==> src/rtl/sierpinski_ca_gen_pkg.sv <==
// Shared mode encodings, sizing constants and the seed function for the
// Sierpinski cellular-automaton generator.
package sierpinski_ca_gen_pkg;

  typedef enum logic [1:0] {
    ModeRule90  = 2'b00,
    ModeRule150 = 2'b01,
    ModeLfsr    = 2'b10,
    ModeHold    = 2'b11
  } mode_e;

  localparam int unsigned MaxWidth   = 64;
  localparam int unsigned CountWidth = 7;
  localparam int unsigned PrescWidth = 16;

  // Seed: a single live cell in the middle of the array (bit width/2).
  function automatic logic [MaxWidth-1:0] seed_fn(input int unsigned width);
    return {{(MaxWidth-1){1'b0}}, 1'b1} << (width / 2);
  endfunction

endpackage

==> src/rtl/sierpinski_next_state.sv <==
// Combinational next-generation logic: rule 90, rule 150 and Galois LFSR.
module sierpinski_next_state
  import sierpinski_ca_gen_pkg::*;
#(
  parameter int unsigned      WIDTH = 16,
  parameter logic [WIDTH-1:0] TAPS  = 16'hB400
) (
  input  logic [WIDTH-1:0] state_i,
  input  mode_e            mode_i,
  output logic [WIDTH-1:0] next_o
);

  localparam logic [MaxWidth-1:0] SeedFull = seed_fn(WIDTH);
  localparam logic [WIDTH-1:0]    Seed     = SeedFull[WIDTH-1:0];

  // Bit i of nbr_lo is s[i-1], bit i of nbr_hi is s[i+1]; shifts supply the zero boundaries.
  logic [WIDTH-1:0] nbr_lo;
  logic [WIDTH-1:0] nbr_hi;

  assign nbr_lo = state_i << 1;
  assign nbr_hi = state_i >> 1;

  // Select the next generation for the requested mode.
  always_comb begin
    next_o = state_i;
    unique case (mode_i)
      ModeRule90:  next_o = nbr_lo ^ nbr_hi;
      ModeRule150: next_o = nbr_lo ^ state_i ^ nbr_hi;
      ModeLfsr: begin
        // All-zero is the LFSR lockup state; recover by reseeding.
        if (state_i == '0) begin
          next_o = Seed;
        end else begin
          next_o = (state_i >> 1) ^ (state_i[0] ? TAPS : '0);
        end
      end
      default:     next_o = state_i;
    endcase
  end

endmodule

==> src/rtl/sierpinski_ca_gen.sv <==
// Sierpinski cellular-automaton / LFSR pattern generator with an 8-bit
// window readout, free-run prescaler, single-step and auto-reseed.
module sierpinski_ca_gen
  import sierpinski_ca_gen_pkg::*;
#(
  parameter int unsigned      WIDTH = 16,
  parameter int unsigned      ROWS  = 16,
  parameter int unsigned      DIV   = 1,
  parameter logic [WIDTH-1:0] TAPS  = 16'hB400
) (
  input  logic       clk,
  input  logic       rst_n,
  input  logic       ena,
  input  logic [7:0] ui_in,
  output logic [7:0] uo_out,
  input  logic [7:0] uio_in,
  output logic [7:0] uio_out,
  output logic [7:0] uio_oe
);

  localparam logic [MaxWidth-1:0]   SeedFull  = seed_fn(WIDTH);
  localparam logic [WIDTH-1:0]      Seed      = SeedFull[WIDTH-1:0];
  localparam logic [CountWidth-1:0] LastRow   = CountWidth'(ROWS - 1);
  localparam logic [PrescWidth-1:0] LastPresc = PrescWidth'(DIV - 1);

  logic [WIDTH-1:0]      state_q, state_d;
  logic [CountWidth-1:0] row_q, row_d;
  logic [PrescWidth-1:0] presc_q, presc_d;
  logic                  wrap_q, wrap_d;
  logic                  step_prev_q, step_prev_d;
  mode_e                 mode_q, mode_d;

  mode_e            mode_in;
  logic             run, step_in, restart;
  logic [2:0]       win_sel;
  logic             step_pulse, presc_hit, mode_change, do_step;
  logic [WIDTH-1:0] next_state;
  logic [MaxWidth-1:0] state_ext;
  logic             unused_uio;

  assign mode_in = mode_e'(ui_in[1:0]);
  assign run     = ui_in[2];
  assign step_in = ui_in[3];
  assign restart = ui_in[4];
  assign win_sel = ui_in[7:5];

  assign step_pulse  = step_in & ~step_prev_q;
  assign presc_hit   = run && (presc_q == LastPresc);
  // Hold is transparent: compare only against the last non-hold mode.
  assign mode_change = (mode_in != ModeHold) && (mode_in != mode_q);
  assign do_step     = ena && (mode_in != ModeHold) && (presc_hit || step_pulse);

  sierpinski_next_state #(
    .WIDTH (WIDTH),
    .TAPS  (TAPS)
  ) u_next_state (
    .state_i (state_q),
    .mode_i  (mode_in),
    .next_o  (next_state)
  );

  // Next-state: restart/mode-change reseed beats a step; CA steps count rows and auto-reseed.
  always_comb begin
    state_d     = state_q;
    row_d       = row_q;
    presc_d     = presc_q;
    wrap_d      = 1'b0;
    mode_d      = mode_q;
    step_prev_d = step_in;

    if (!run) begin
      presc_d = '0;
    end else if (ena) begin
      presc_d = presc_hit ? '0 : presc_q + 1'b1;
    end

    if (ena && (mode_in != ModeHold)) begin
      mode_d = mode_in;
    end

    if (ena && (restart || mode_change)) begin
      state_d = Seed;
      row_d   = '0;
      presc_d = '0;
    end else if (do_step) begin
      if (mode_in == ModeLfsr) begin
        state_d = next_state;
      end else if (row_q == LastRow) begin
        state_d = Seed;
        row_d   = '0;
        wrap_d  = 1'b1;
      end else begin
        state_d = next_state;
        row_d   = row_q + 1'b1;
      end
    end
  end

  // State registers with asynchronous active-low reset to the seed.
  always_ff @(posedge clk or negedge rst_n) begin
    if (!rst_n) begin
      state_q     <= Seed;
      row_q       <= '0;
      presc_q     <= '0;
      wrap_q      <= 1'b0;
      step_prev_q <= 1'b0;
      mode_q      <= ModeRule90;
    end else begin
      state_q     <= state_d;
      row_q       <= row_d;
      presc_q     <= presc_d;
      wrap_q      <= wrap_d;
      step_prev_q <= step_prev_d;
      mode_q      <= mode_d;
    end
  end

  // Zero-padding to MaxWidth makes windows beyond WIDTH read as 8'h00.
  assign state_ext = MaxWidth'(state_q);

  // Window readout and status outputs.
  always_comb begin
    uo_out  = state_ext[{win_sel, 3'b000} +: 8];
    uio_out = {wrap_q, row_q};
    uio_oe  = 8'hFF;
  end

  assign unused_uio = ^uio_in;

endmodule

==> config.mk <==
export PLATFORM = ihp-sg13g2
export DESIGN_NAME = sierpinski_ca_gen
export DESIGN_NICKNAME = d
export VERILOG_FILES = /design/src/rtl/sierpinski_ca_gen_pkg.sv /design/src/rtl/sierpinski_next_state.sv /design/src/rtl/sierpinski_ca_gen.sv
export SDC_FILE = /design/constraint.sdc
export NUM_CORES = 1
export LEC_CHECK = 0
export BUFFER_PORTS_ARGS = -buffer_cell sg13g2_buf_2
export CAP_MARGIN = 20
export CORE_UTILIZATION = 55
export CTS_CLUSTER_SIZE = 5
export DETAILED_ROUTE_END_ITERATION = 8
export HOLD_SLACK_MARGIN = 0.1
export PLACE_DENSITY = 0.78
export SLEW_MARGIN = 20
export SYNTH_ARGS = -nofsm -noshare
export SYNTH_HDL_FRONTEND = slang
export SYNTH_SLANG_ARGS = --single-unit
==> constraint.sdc <==
create_clock -name clk -period 3 [get_ports clk]
set_input_delay 0.6 -clock clk [delete_from_list [all_inputs] [get_ports clk]]
set_output_delay 0.6 -clock clk [all_outputs]
set_load 0.02 [all_outputs]
==> impl_metrics.py, run 1 <==
metrics = {
    "drt": {
        "ant_nets": 0,
        "routed_via_density": 6.25,
        "first_iter_violations": 229,
        "vias": 2501,
        "routed_wl_um": 8720,
        "wl_per_cell_um": 21.8,
        "drc_errors": 0,
        "dr.pass1.iters": 4,
    },
    "setup_path": {
        "reg2reg_to": "state_q[12]",
        "criticalPathCategory": "in -> reg",
        "critPathCapture": "state_q[12]",
        "startpoint_type": "primary input",
        "cp-startpoint": "ui_in[1]",
        "path_max_fanout": 8,
        "timing.rr.start": "presc_q[2]",
        "cp-end-kind": "register",
        "r2r_cells": 7,
        "worstPathArrival_ps": 1970,
        "rrSetupSlack_ps": 1210,
        "critPathRequiredTime_ps": 3110,
    },
    "clock_tree": {
        "cts_resized": 0,
        "cts_made_buffers": 9,
        "clk_pin_slew_worst_paths_ps": 50,
        "clock-sinks": 43,
        "h-tree-depth": 3,
        "cts_hold_buf": 0,
        "cts_tree": "done",
        "cts_buffer_depth": 2,
        "root_buffer": "buf_4",
        "clock_latency_ps": 230,
        "postCtsSetupBuffers": 0,
    },
    "floorplanning": {
        "taps": 0,
        "fp.dieH_um": 132,
        "coreArea_um2": 9160,
        "initial_core_util_pct": 56.7,
        "pin_count": 43,
        "rows": 25,
        "dieArea_um2": 17500,
        "fp.dieW_um": 132,
    },
    "layout": {
        "area_growth_pct": 7.19,
        "diodes": 0,
        "fin_area_um2": 5570,
        "drive_above_1_share_pct": 10.3,
        "nets": 416,
    },
    "sta": {
        "fmax_mhz": 539,
        "finalHoldViolations": 0,
        "setup_viol": 0,
        "final_min_period_over_clock_period_pct": 61.9,
        "max-slew-margin-rel_pct": 82.1,
        "tightest_slew_ps": 448,
        "fin_crit_ps": 1860,
        "finalMaxSlewViolations": 0,
        "rsz0062_at_grt": "false",
        "final.setup_skew_ps": 5.04,
        "setup_tns_ps": 0,
        "drv_fanout": 0,
    },
    "synth": {
        "synthTopCellsByCount": "49 x nand2_1, 43 x dfrbpq_1, 40 x nor2_1",
        "synth_xor_xnor_area_share_pct": 13.7,
        "syn_area_um2": 5200,
        "synth_simple_gate_area_share_pct": 26.9,
        "synthDistinctLibCells": 31,
        "avgSynthCellArea_um2": 14.4,
        "yosysWarnings": 1,
        "ys.flop_type": "dfrbpq_1",
        "netlist_top_cells_area": "dfrbpq_1 41%, xnor2_1 7.3%, nand2_1 6.8%, xor2_1 6.4%, nor2_1 5.6%",
        "synth_mux_area_share_pct": 0.698,
        "synth.most_common_cell": "nand2_1",
        "ys_seq_area_share_pct": 40.5,
        "synth_comb_area_leader": "simple AND/OR/NAND/NOR gates",
        "synth_top_area_share_pct": 40.5,
        "syn_inst": 361,
        "synth.ff_latch_count": 43,
        "synth_top_area_cell": "dfrbpq_1",
        "synth_compound_area_share_pct": 12.3,
    },
    "min_path": {
        "hold_depth": 2,
        "hold_class": "reg -> reg",
    },
    "global_routing": {
        "grt_use_metal2_pct": 20.4,
        "grt_pass1_vias": 2399,
        "grt.busiest_layer": "Metal2",
        "grt_pass1_wl_um": 14600,
        "antenna_found_initial": 0,
        "metal3_usage_pct": 9.72,
        "grt_max_degree": 9,
        "grtUsageTotal_pct": 7.18,
        "grt-ovfl-total": 0,
        "gr-usage-metal4_pct": 0,
    },
    "place": {
        "dpl.hpwl_um": 6750,
        "placed_cell_area_um2": 5410,
        "port_buffers": 26,
        "gp_congestion": 0.470,
    },
    "outcome": {
        "status": "finished, final reports clean",
    },
    "power_and_ir_drop": {
        "power_density_nw_per_um2": 277,
        "p_leak_nw": 248,
        "ir_worst_vdd_mv": 2.81,
    },
    "flow_run": {
        "max_cap_viol_count": 0,
    },
}
cell usage in the layout, fill, tap and decap left out, types with 2 or more instances in the layout:
cell type / Yosys / layout
a21o_1: 5 / 5
a21oi_1: 22 / 22
a22oi_1: 11 / 11
and2_1: 6 / 6
and3_1: 4 / 4
buf_1: 22 / 21
buf_2: 7 / 26
buf_4: 0 / 9
dfrbpq_1: 43 / 43
inv_1: 13 / 18
mux2_1: 2 / 2
nand2_1: 49 / 49
nand2b_1: 12 / 12
nand3_1: 9 / 9
nand4_1: 12 / 12
nor2_1: 40 / 40
nor2b_1: 3 / 3
nor3_1: 3 / 3
nor4_1: 4 / 4
nor4_2: 4 / 4
o21ai_1: 27 / 27
or2_1: 4 / 4
or3_1: 3 / 3
tiehi: 1 / 8
xnor2_1: 26 / 26
xor2_1: 23 / 23
cell families after synthesis:
group,Yosys count
and+or+nand+nor,158
AOI/OAI and AO/OA,66
xor gates and xnor gates,49
DFF,43
buffers and inverters,42
muxes,2
other,1
final cells by class:
class	count	area [µm²]
Multi-Input combinational cell	275	2790
Clock buffer	9	131
Timing Repair Buffer	47	388
Inverter	13	70.8
Sequential cell	43	2110
Tie cell	8	58.1
Fill cell	480	3590
Clock inverter	5	27.2
critical path, stage by stage:
cell and delay [ps]:
buf_2 100, nand2_1 70, nand4_1 130, o21ai_1 390, a21oi_1 300, buf_1 200, a21oi_1 90, a21o_1 80
flip-flops by register name (all words and copies together), names as in the netlist:
name and count:
mode_q 2, presc_q 16, row_q 7, state_q 16, step_prev_q 1, wrap_q 1
worst min path at each step:
stage,startpoint,endpoint,slack (ps)
final,presc_q[9],presc_q[9],330
after global placement,row_q[2],row_q[2],320
after floorplan,mode_q[1],mode_q[1],300
after CTS,mode_q[1],mode_q[1],340
after detailed placement,mode_q[1],mode_q[1],330
after global routing,mode_q[1],mode_q[1],360
power by group:
| part | switching (mW) | total (mW) | internal (mW) |
|---|---|---|---|
| Combinational | 0.170 | 0.334 | 0.164 |
| Clock | 0.128 | 0.244 | 0.115 |
| Sequential | 0.0922 | 0.966 | 0.874 |
per-stage QoR:
| step | setup slack (ps) | std cells | total power [mW] | hold slack [ps] | util (%) |
|---|---|---|---|---|---|
| finish | 1140 | 400 | 1.54 | 333 | 60.8 |
| detailed placement | 938 | 386 | 1.31 | 325 | 59.1 |
| CTS | 1150 | 400 | 1.55 | 338 | 60.8 |
| floorplan | 1410 | 368 | 1.22 | 297 | - |
| global placement | 1050 | 386 | 1.29 | 318 | 59.1 |
| global route | 1010 | 400 | 1.63 | 364 | 60.8 |
routing by layer:
| layer | up-vias | routed length [µm] | share of wire (%) |
|---|---|---|---|
| Metal1 | 1300 | - | - |
| Metal2 | 1114 | 4900 | 56 |
| Metal3 | 83 | 3460 | 40 |
| Metal4 | 4 | 346 | 4.0 |
| Metal5 | - | 14 | 0.16 |
Power figures use the tool's default switching activity.
==> run 2, diff against run 1 <==
--- a/config.mk
+++ b/config.mk
@@ -5,6 +5,7 @@
 export SDC_FILE = /design/constraint.sdc
 export NUM_CORES = 1
 export LEC_CHECK = 0
+export ABC_AREA = 1
 export BUFFER_PORTS_ARGS = -buffer_cell sg13g2_buf_2
 export CAP_MARGIN = 20
 export CORE_UTILIZATION = 55
==> constraint.sdc (replaced) <==
create_clock -name clk -period 1.9 [get_ports clk]
set_input_delay 0.38 -clock clk [delete_from_list [all_inputs] [get_ports clk]]
set_output_delay 0.38 -clock clk [all_outputs]
set_load 0.02 [all_outputs]
==> run 2 against run 1 <==
Sequential share of layout area is 1.7 points higher. Sequential power up 55%. Core utilization increased by 2.0 points. Sequential cell count unchanged. Critical endpoint is now row_q[5]. Largest cell class unchanged. Largest power group unchanged.
==> impl_metrics.py, run 2 <==
metrics = {
    "outcome": {
        "status": "finished, final reports clean",
    },
    "clock_tree": {
        "h-tree-depth": 3,
        "cts_tree": "done",
        "postCtsSetupBuffers": 0,
        "clock_latency_ps": 230,
        "root_buffer": "buf_4",
        "cts_buffer_depth": 2,
        "clock-sinks": 43,
        "cts_made_buffers": 9,
        "clk_pin_slew_worst_paths_ps": 40,
    },
    "synth": {
        "synth_top_area_cell": "dfrbpq_1",
        "netlist_top_cells_area": "dfrbpq_1 43%, a21oi_1 7.8%, nand2_1 6.8%, o21ai_1 6.7%, nor2_1 5.3%",
        "synthTopCellsByCount": "46 x nand2_1, 44 x inv_1, 43 x dfrbpq_1",
        "synth.ff_latch_count": 43,
        "synthDistinctLibCells": 26,
        "avgSynthCellArea_um2": 13.5,
        "synth_top_area_share_pct": 43.1,
        "syn_area_um2": 4890,
        "ys.flop_type": "dfrbpq_1",
        "synth.most_common_cell": "nand2_1",
        "syn_inst": 363,
        "yosysWarnings": 1,
        "ys_seq_area_share_pct": 43.1,
    },
    "drt": {
        "vias": 2502,
        "first_iter_violations": 159,
        "dr.pass1.iters": 4,
        "wl_per_cell_um": 20.9,
        "routed_via_density": 6.09,
        "routed_wl_um": 8600,
        "ant_nets": 0,
        "drc_errors": 0,
    },
    "power_and_ir_drop": {
        "power_frac_clock_pct": 16.3,
        "pwr-share-seq_pct": 63.5,
        "power_density_nw_per_um2": 442,
        "p_int_mw": 1.75,
        "swShare_pct": 25.8,
        "p_switching_mw": 0.607,
        "pwr-share-comb_pct": 20.2,
        "ir_worst_vdd_mv": 3.71,
        "p_leak_nw": 217,
    },
    "layout": {
        "area_growth_pct": 9.09,
        "diodes": 0,
        "top_regs": "presc_q: 16 flops, state_q: 16 flops, row_q: 7 flops",
        "mostFrequentLayoutCell": "inv_1",
        "fin_area_um2": 5330,
        "final_cell_mix": "49 x inv_1, 46 x nand2_1, 43 x dfrbpq_1",
        "drive_above_1_share_pct": 12.2,
        "nets": 427,
    },
    "flow_run": {
        "max_cap_viol_count": 0,
    },
    "sta": {
        "fin_hold_ws_ps": 245,
        "setup_viol": 0,
        "drv_fanout": 0,
        "finalMaxSlewViolations": 0,
        "fin_crit_ps": 1640,
        "final_min_period_over_clock_period_pct": 86.5,
        "layout_setup_ws_ps": 257,
        "finalHoldViolations": 0,
        "tightest_slew_ps": 289,
        "final.setup_skew_ps": 4.86,
        "rsz0062_at_grt": "false",
        "setup_tns_ps": 0,
        "max-slew-margin-rel_pct": 88.5,
        "fmax_mhz": 609,
    },
    "place": {
        "gp_congestion": 0.466,
        "port_buffers": 26,
        "place_ws_ps": 88.1,
        "placed_cell_area_um2": 5170,
        "dpl.hpwl_um": 6710,
    },
    "floorplanning": {
        "fp.dieH_um": 129,
        "pin_count": 43,
        "initial_core_util_pct": 57.6,
        "fp.dieW_um": 129,
        "coreArea_um2": 8490,
        "rows": 24,
        "taps": 0,
        "dieArea_um2": 16700,
    },
    "global_routing": {
        "metal3_usage_pct": 11.3,
        "grt_use_metal2_pct": 19.2,
        "grt_pass1_vias": 2429,
        "grtUsageTotal_pct": 7.41,
        "grt_pass1_wl_um": 14000,
        "gr-usage-metal4_pct": 0,
        "grt_max_degree": 9,
        "grt-ovfl-total": 0,
        "antenna_found_initial": 0,
        "grt.busiest_layer": "Metal2",
    },
    "setup_path": {
        "criticalPathCategory": "reg -> reg",
        "cp-end-kind": "register",
        "critPathMaxStageDelay_ps": 180,
        "crit_chain": "inv_1 -> nand4_1 -> nor2_1 -> nand4_1 -> o21ai_1 -> nand2_1 -> nand2_1 -> inv_1 -> nor2_1 -> buf_2 -> nand3b_1 -> o21ai_1",
        "reg2reg_to": "row_q[5]",
        "path_max_fanout": 7,
        "timing.rr.start": "presc_q[10]",
        "crit_path_top_delay_cell": "dfrbpq_1",
        "critPathRequiredTime_ps": 1990,
        "r2r_cells": 12,
        "rrSetupSlack_ps": 260,
        "worstPathArrival_ps": 1740,
        "startpoint_type": "register",
    },
    "min_path": {
        "min_to": "step_prev_q",
        "hold_class": "in -> reg",
        "hold_depth": 1,
        "min-delay-start": "ui_in[3]",
    },
}
==> run 2: cell count changes after synthesis, moves of 6 or more <==
cell | before | now
inv_1 | 13 | 44
a21oi_1 | 22 | 42
xnor2_1 | 26 | 6
nor3_1 | 3 | 15
xor2_1 | 23 | 12
nand2b_1 | 12 | 3
o21ai_1 | 27 | 36
a221oi_1 | 1 | 9
and2_1 | 6 | 0
nand4_1 | 12 | 6
==> run 2: what timing repair did <==
item | CTS | global route
hold buffers | 0 | 0
resized for setup | 0 | 1
endpoints found under the setup margin | 0 | 3
==> run 2: worst max-delay path, delay by kind of cell, from the launching register on <==
family	cells	cell delay [ps]
AND/OR/NAND/NOR	7	850
flip-flops	1	180
AO/OA/AOI/OAI	2	120
buffers and inverters	3	330
==> run 2: routing by layer <==
layer | part of all wire (%) | routed length, µm | up-vias
Metal5 | 0 | 0 | -
Metal2 | 52 | 4460 | 1102
Metal3 | 44 | 3780 | 75
Metal1 | - | - | 1325
Metal4 | 4.2 | 361 | 0
==> run 2: kinds of logic (layout without fill, tap and decap cells) <==
family                    count (synthesis)  after routing  synth area share, %
and+or+nand+nor                         135            135                 23.3
AOI/OAI and AO/OA                        95             95                 19.0
buffers and inverters                    71            112                 9.09
DFF                                      43             43                 43.1
xor gates and xnor gates                 18             18                 5.35
other                                     1              8                0.148
==> run 2: worst max-delay path by stage <==
stage / start / end / depth (start not counted)
detailed placement: ui_in[2] / presc_q[13] / 10
finish: presc_q[10] / row_q[5] / 12
global route: presc_q[10] / row_q[5] / 12
global placement: ena / presc_q[13] / 9
CTS: presc_q[10] / row_q[5] / 12
floorplan: ui_in[2] / presc_q[14] / 11
==> run 2: area by class of cell <==
| class | count | area (µm²) |
|---|---|---|
| multi-input cells | 248 | 2330 |
| repair buffers | 49 | 405 |
| flip-flops and latches | 43 | 2110 |
| clock buffers | 9 | 131 |
| clock inverters | 5 | 27.2 |
| inverters | 49 | 276 |
| tie cells | 8 | 58.1 |
| fillers | 462 | 3160 |
==> run 2: stage by stage <==
| stage | std cells | total power [mW] | utilization (%) |
|---|---|---|---|
| after floorplan | 370 | 1.84 | - |
| after global placement | 397 | 1.97 | 60.9 |
| after detailed placement | 397 | 1.98 | 60.9 |
| after CTS | 411 | 2.37 | 62.8 |
| after global routing | 411 | 2.47 | 62.8 |
| final | 411 | 2.36 | 62.8 |
==> run 2: power groups by stage <==
| stage | clock, mW | sequential [mW] | combinational [mW] |
|---|---|---|---|
| after floorplan | 0 | 1.48 | 0.354 |
| after global placement | 0 | 1.51 | 0.458 |
| after detailed placement | 0 | 1.51 | 0.470 |
| after CTS | 0.398 | 1.50 | 0.473 |
| after global routing | 0.427 | 1.51 | 0.531 |
| final | 0.383 | 1.50 | 0.477 |
==> run 3, diff against run 2 <==
--- a/config.mk
+++ b/config.mk
@@ -7,7 +7,7 @@
 export LEC_CHECK = 0
 export ABC_AREA = 1
 export BUFFER_PORTS_ARGS = -buffer_cell sg13g2_buf_2
-export CAP_MARGIN = 20
+export CAP_MARGIN = 25
 export CORE_UTILIZATION = 55
 export CTS_CLUSTER_SIZE = 5
 export DETAILED_ROUTE_END_ITERATION = 8
==> constraint.sdc (replaced) <==
create_clock -name clk -period 1.9 [get_ports clk]
set_input_delay 0.19 -clock clk [delete_from_list [all_inputs] [get_ports clk]]
set_output_delay 0.19 -clock clk [all_outputs]
set_load 0.02 [all_outputs]
==> run 3 against run 2 <==
Clock-buffer cell count stayed put. Critical path depth stayed put. Global-route usage down 0.17 points. Routed wire length is 1.9% lower. Non-clock buffer count rose by 1. Register-to-register slack hardly changed. Worst setup slack worse by 2.5 ps. Sequential power hardly changed. Combinational power hardly changed. Total power barely moved. Design area up 0.34%.
==> impl_metrics.py, run 3 (synthesis gave the netlist of run 2 again) <==
metrics = {
    "min_path": {
        "hold_class": "in -> async",
    },
    "power_and_ir_drop": {
        "finalPower_mw": 2.36,
        "power_density_nw_per_um2": 440,
        "ir_worst_vdd_mv": 4.73,
        "p_leak_nw": 217,
    },
    "setup_path": {
        "critPathRequiredTime_ps": 2010,
        "cp-end-kind": "register",
        "startpoint_type": "register",
        "criticalPathCategory": "reg -> reg",
        "worstPathArrival_ps": 1760,
        "path_max_fanout": 8,
        "rrSetupSlack_ps": 250,
    },
    "place": {
        "gp_congestion": 0.467,
        "port_buffers": 26,
        "placed_cell_area_um2": 5170,
        "dpl.hpwl_um": 6580,
    },
    "sta": {
        "max-slew-margin-rel_pct": 88.2,
        "final_min_period_over_clock_period_pct": 86.6,
        "rsz0062_at_grt": "false",
        "fmax_mhz": 608,
        "fin_crit_ps": 1650,
        "setup_tns_ps": 0,
        "setup_viol": 0,
        "drv_fanout": 0,
        "finalHoldViolations": 0,
        "finalMaxSlewViolations": 0,
        "tightest_slew_ps": 295,
        "final.setup_skew_ps": 7.14,
    },
    "drt": {
        "vias": 2440,
        "routed_via_density": 5.92,
        "ant_nets": 0,
        "drc_errors": 0,
        "routed_wl_um": 8430,
        "wl_per_cell_um": 20.5,
        "dr.pass1.iters": 4,
        "first_iter_violations": 137,
    },
    "layout": {
        "drive_above_1_share_pct": 12.1,
        "final_util_pct": 63.0,
        "mostFrequentLayoutCell": "inv_1",
        "multi_input_area_um2": 2330,
        "final_cell_mix": "49 x inv_1, 46 x nand2_1, 43 x dfrbpq_1",
        "nets": 428,
        "regArea_um2": 2110,
        "fillCellCount": 459,
        "fin_area_um2": 5350,
        "top_regs": "presc_q: 16 flops, state_q: 16 flops, row_q: 7 flops",
        "area_growth_pct": 9.47,
        "diodes": 0,
    },
    "global_routing": {
        "grt-ovfl-total": 0,
        "grtUsageTotal_pct": 7.23,
        "grt_pass1_vias": 2390,
        "grt_max_degree": 9,
        "grt_pass1_wl_um": 13700,
        "antenna_found_initial": 0,
    },
    "clock_tree": {
        "root_buffer": "buf_4",
        "cts_tree": "done",
        "clk_pin_slew_worst_paths_ps": 50,
        "clock-sinks": 43,
        "clock_latency_ps": 230,
        "cts_made_buffers": 9,
        "cts_buffer_depth": 2,
        "h-tree-depth": 3,
        "postCtsSetupBuffers": 0,
    },
    "floorplanning": {
        "taps": 0,
        "dieArea_um2": 16700,
        "initial_core_util_pct": 57.6,
        "fp.dieH_um": 129,
        "rows": 24,
        "coreArea_um2": 8490,
        "pin_count": 43,
        "fp.dieW_um": 129,
    },
    "flow_run": {
        "max_cap_viol_count": 0,
    },
    "outcome": {
        "status": "finished, final reports clean",
    },
}
==> run 3: per-layer routing <==
| layer | global-route usage (%) | routed length, µm | part of all wire [%] |
|---|---|---|---|
| Metal2 | 18.5 | 4580 | 54 |
| Metal3 | 11.3 | 3640 | 43 |
| Metal4 | 0 | 212 | 2.5 |
| Metal5 | 0 | 0 | 0 |
==> run 3: layout make-up <==
class,instances,area share [%]
Clock buffer,9,2.44
Sequential cell,43,39.4
Clock inverter,5,0.509
Timing Repair Buffer,50,7.83
Inverter,49,5.15
Tie cell,8,1.09
Multi-Input combinational cell,248,43.6
==> run 3: worst paths after layout <==
kind,start,to,depth (start not counted)
worst max-delay path,presc_q[10],state_q[7],12
worst min-delay path,rst_n,state_q[7],1
worst max register to register,presc_q[10],state_q[7],12
worst min register to register,row_q[3],row_q[3],2
max in group asynchronous,rst_n,row_q[6],3
min in group clk,ena,mode_q[0],3
==> run 3: repair_timing <==
item,CTS,global route
hold buffers,1,0
hold endpoints to repair,1,0
endpoints found under the setup margin,0,2
resized for setup,0,1
==> run 3: worst max-delay path, cell delays in order (launching register included) <==
cell	delay (ps)
dfrbpq_1	180
inv_1	90
nand4_1	110
nor2_1	90
nand4_1	170
o21ai_1	90
nand2_1	110
nand2_1	130
inv_1	90
buf_1	140
buf_1	160
a221oi_1	120
a21oi_1	60
==> run 3: through the flow <==
stage,worst slack [ps],hold WS [ps],std cells
CTS,182,169,412
detailed placement,199,288,397
global placement,260,287,397
floorplan,545,222,370
finish,255,181,412
global route,33.0,171,412
==> run 3: power by group <==
part	switching (mW)	total [mW]	internal (mW)
clock network	0.204	0.386	0.182
registers	0.114	1.50	1.38
logic	0.288	0.475	0.186
total	0.605	2.36	1.75
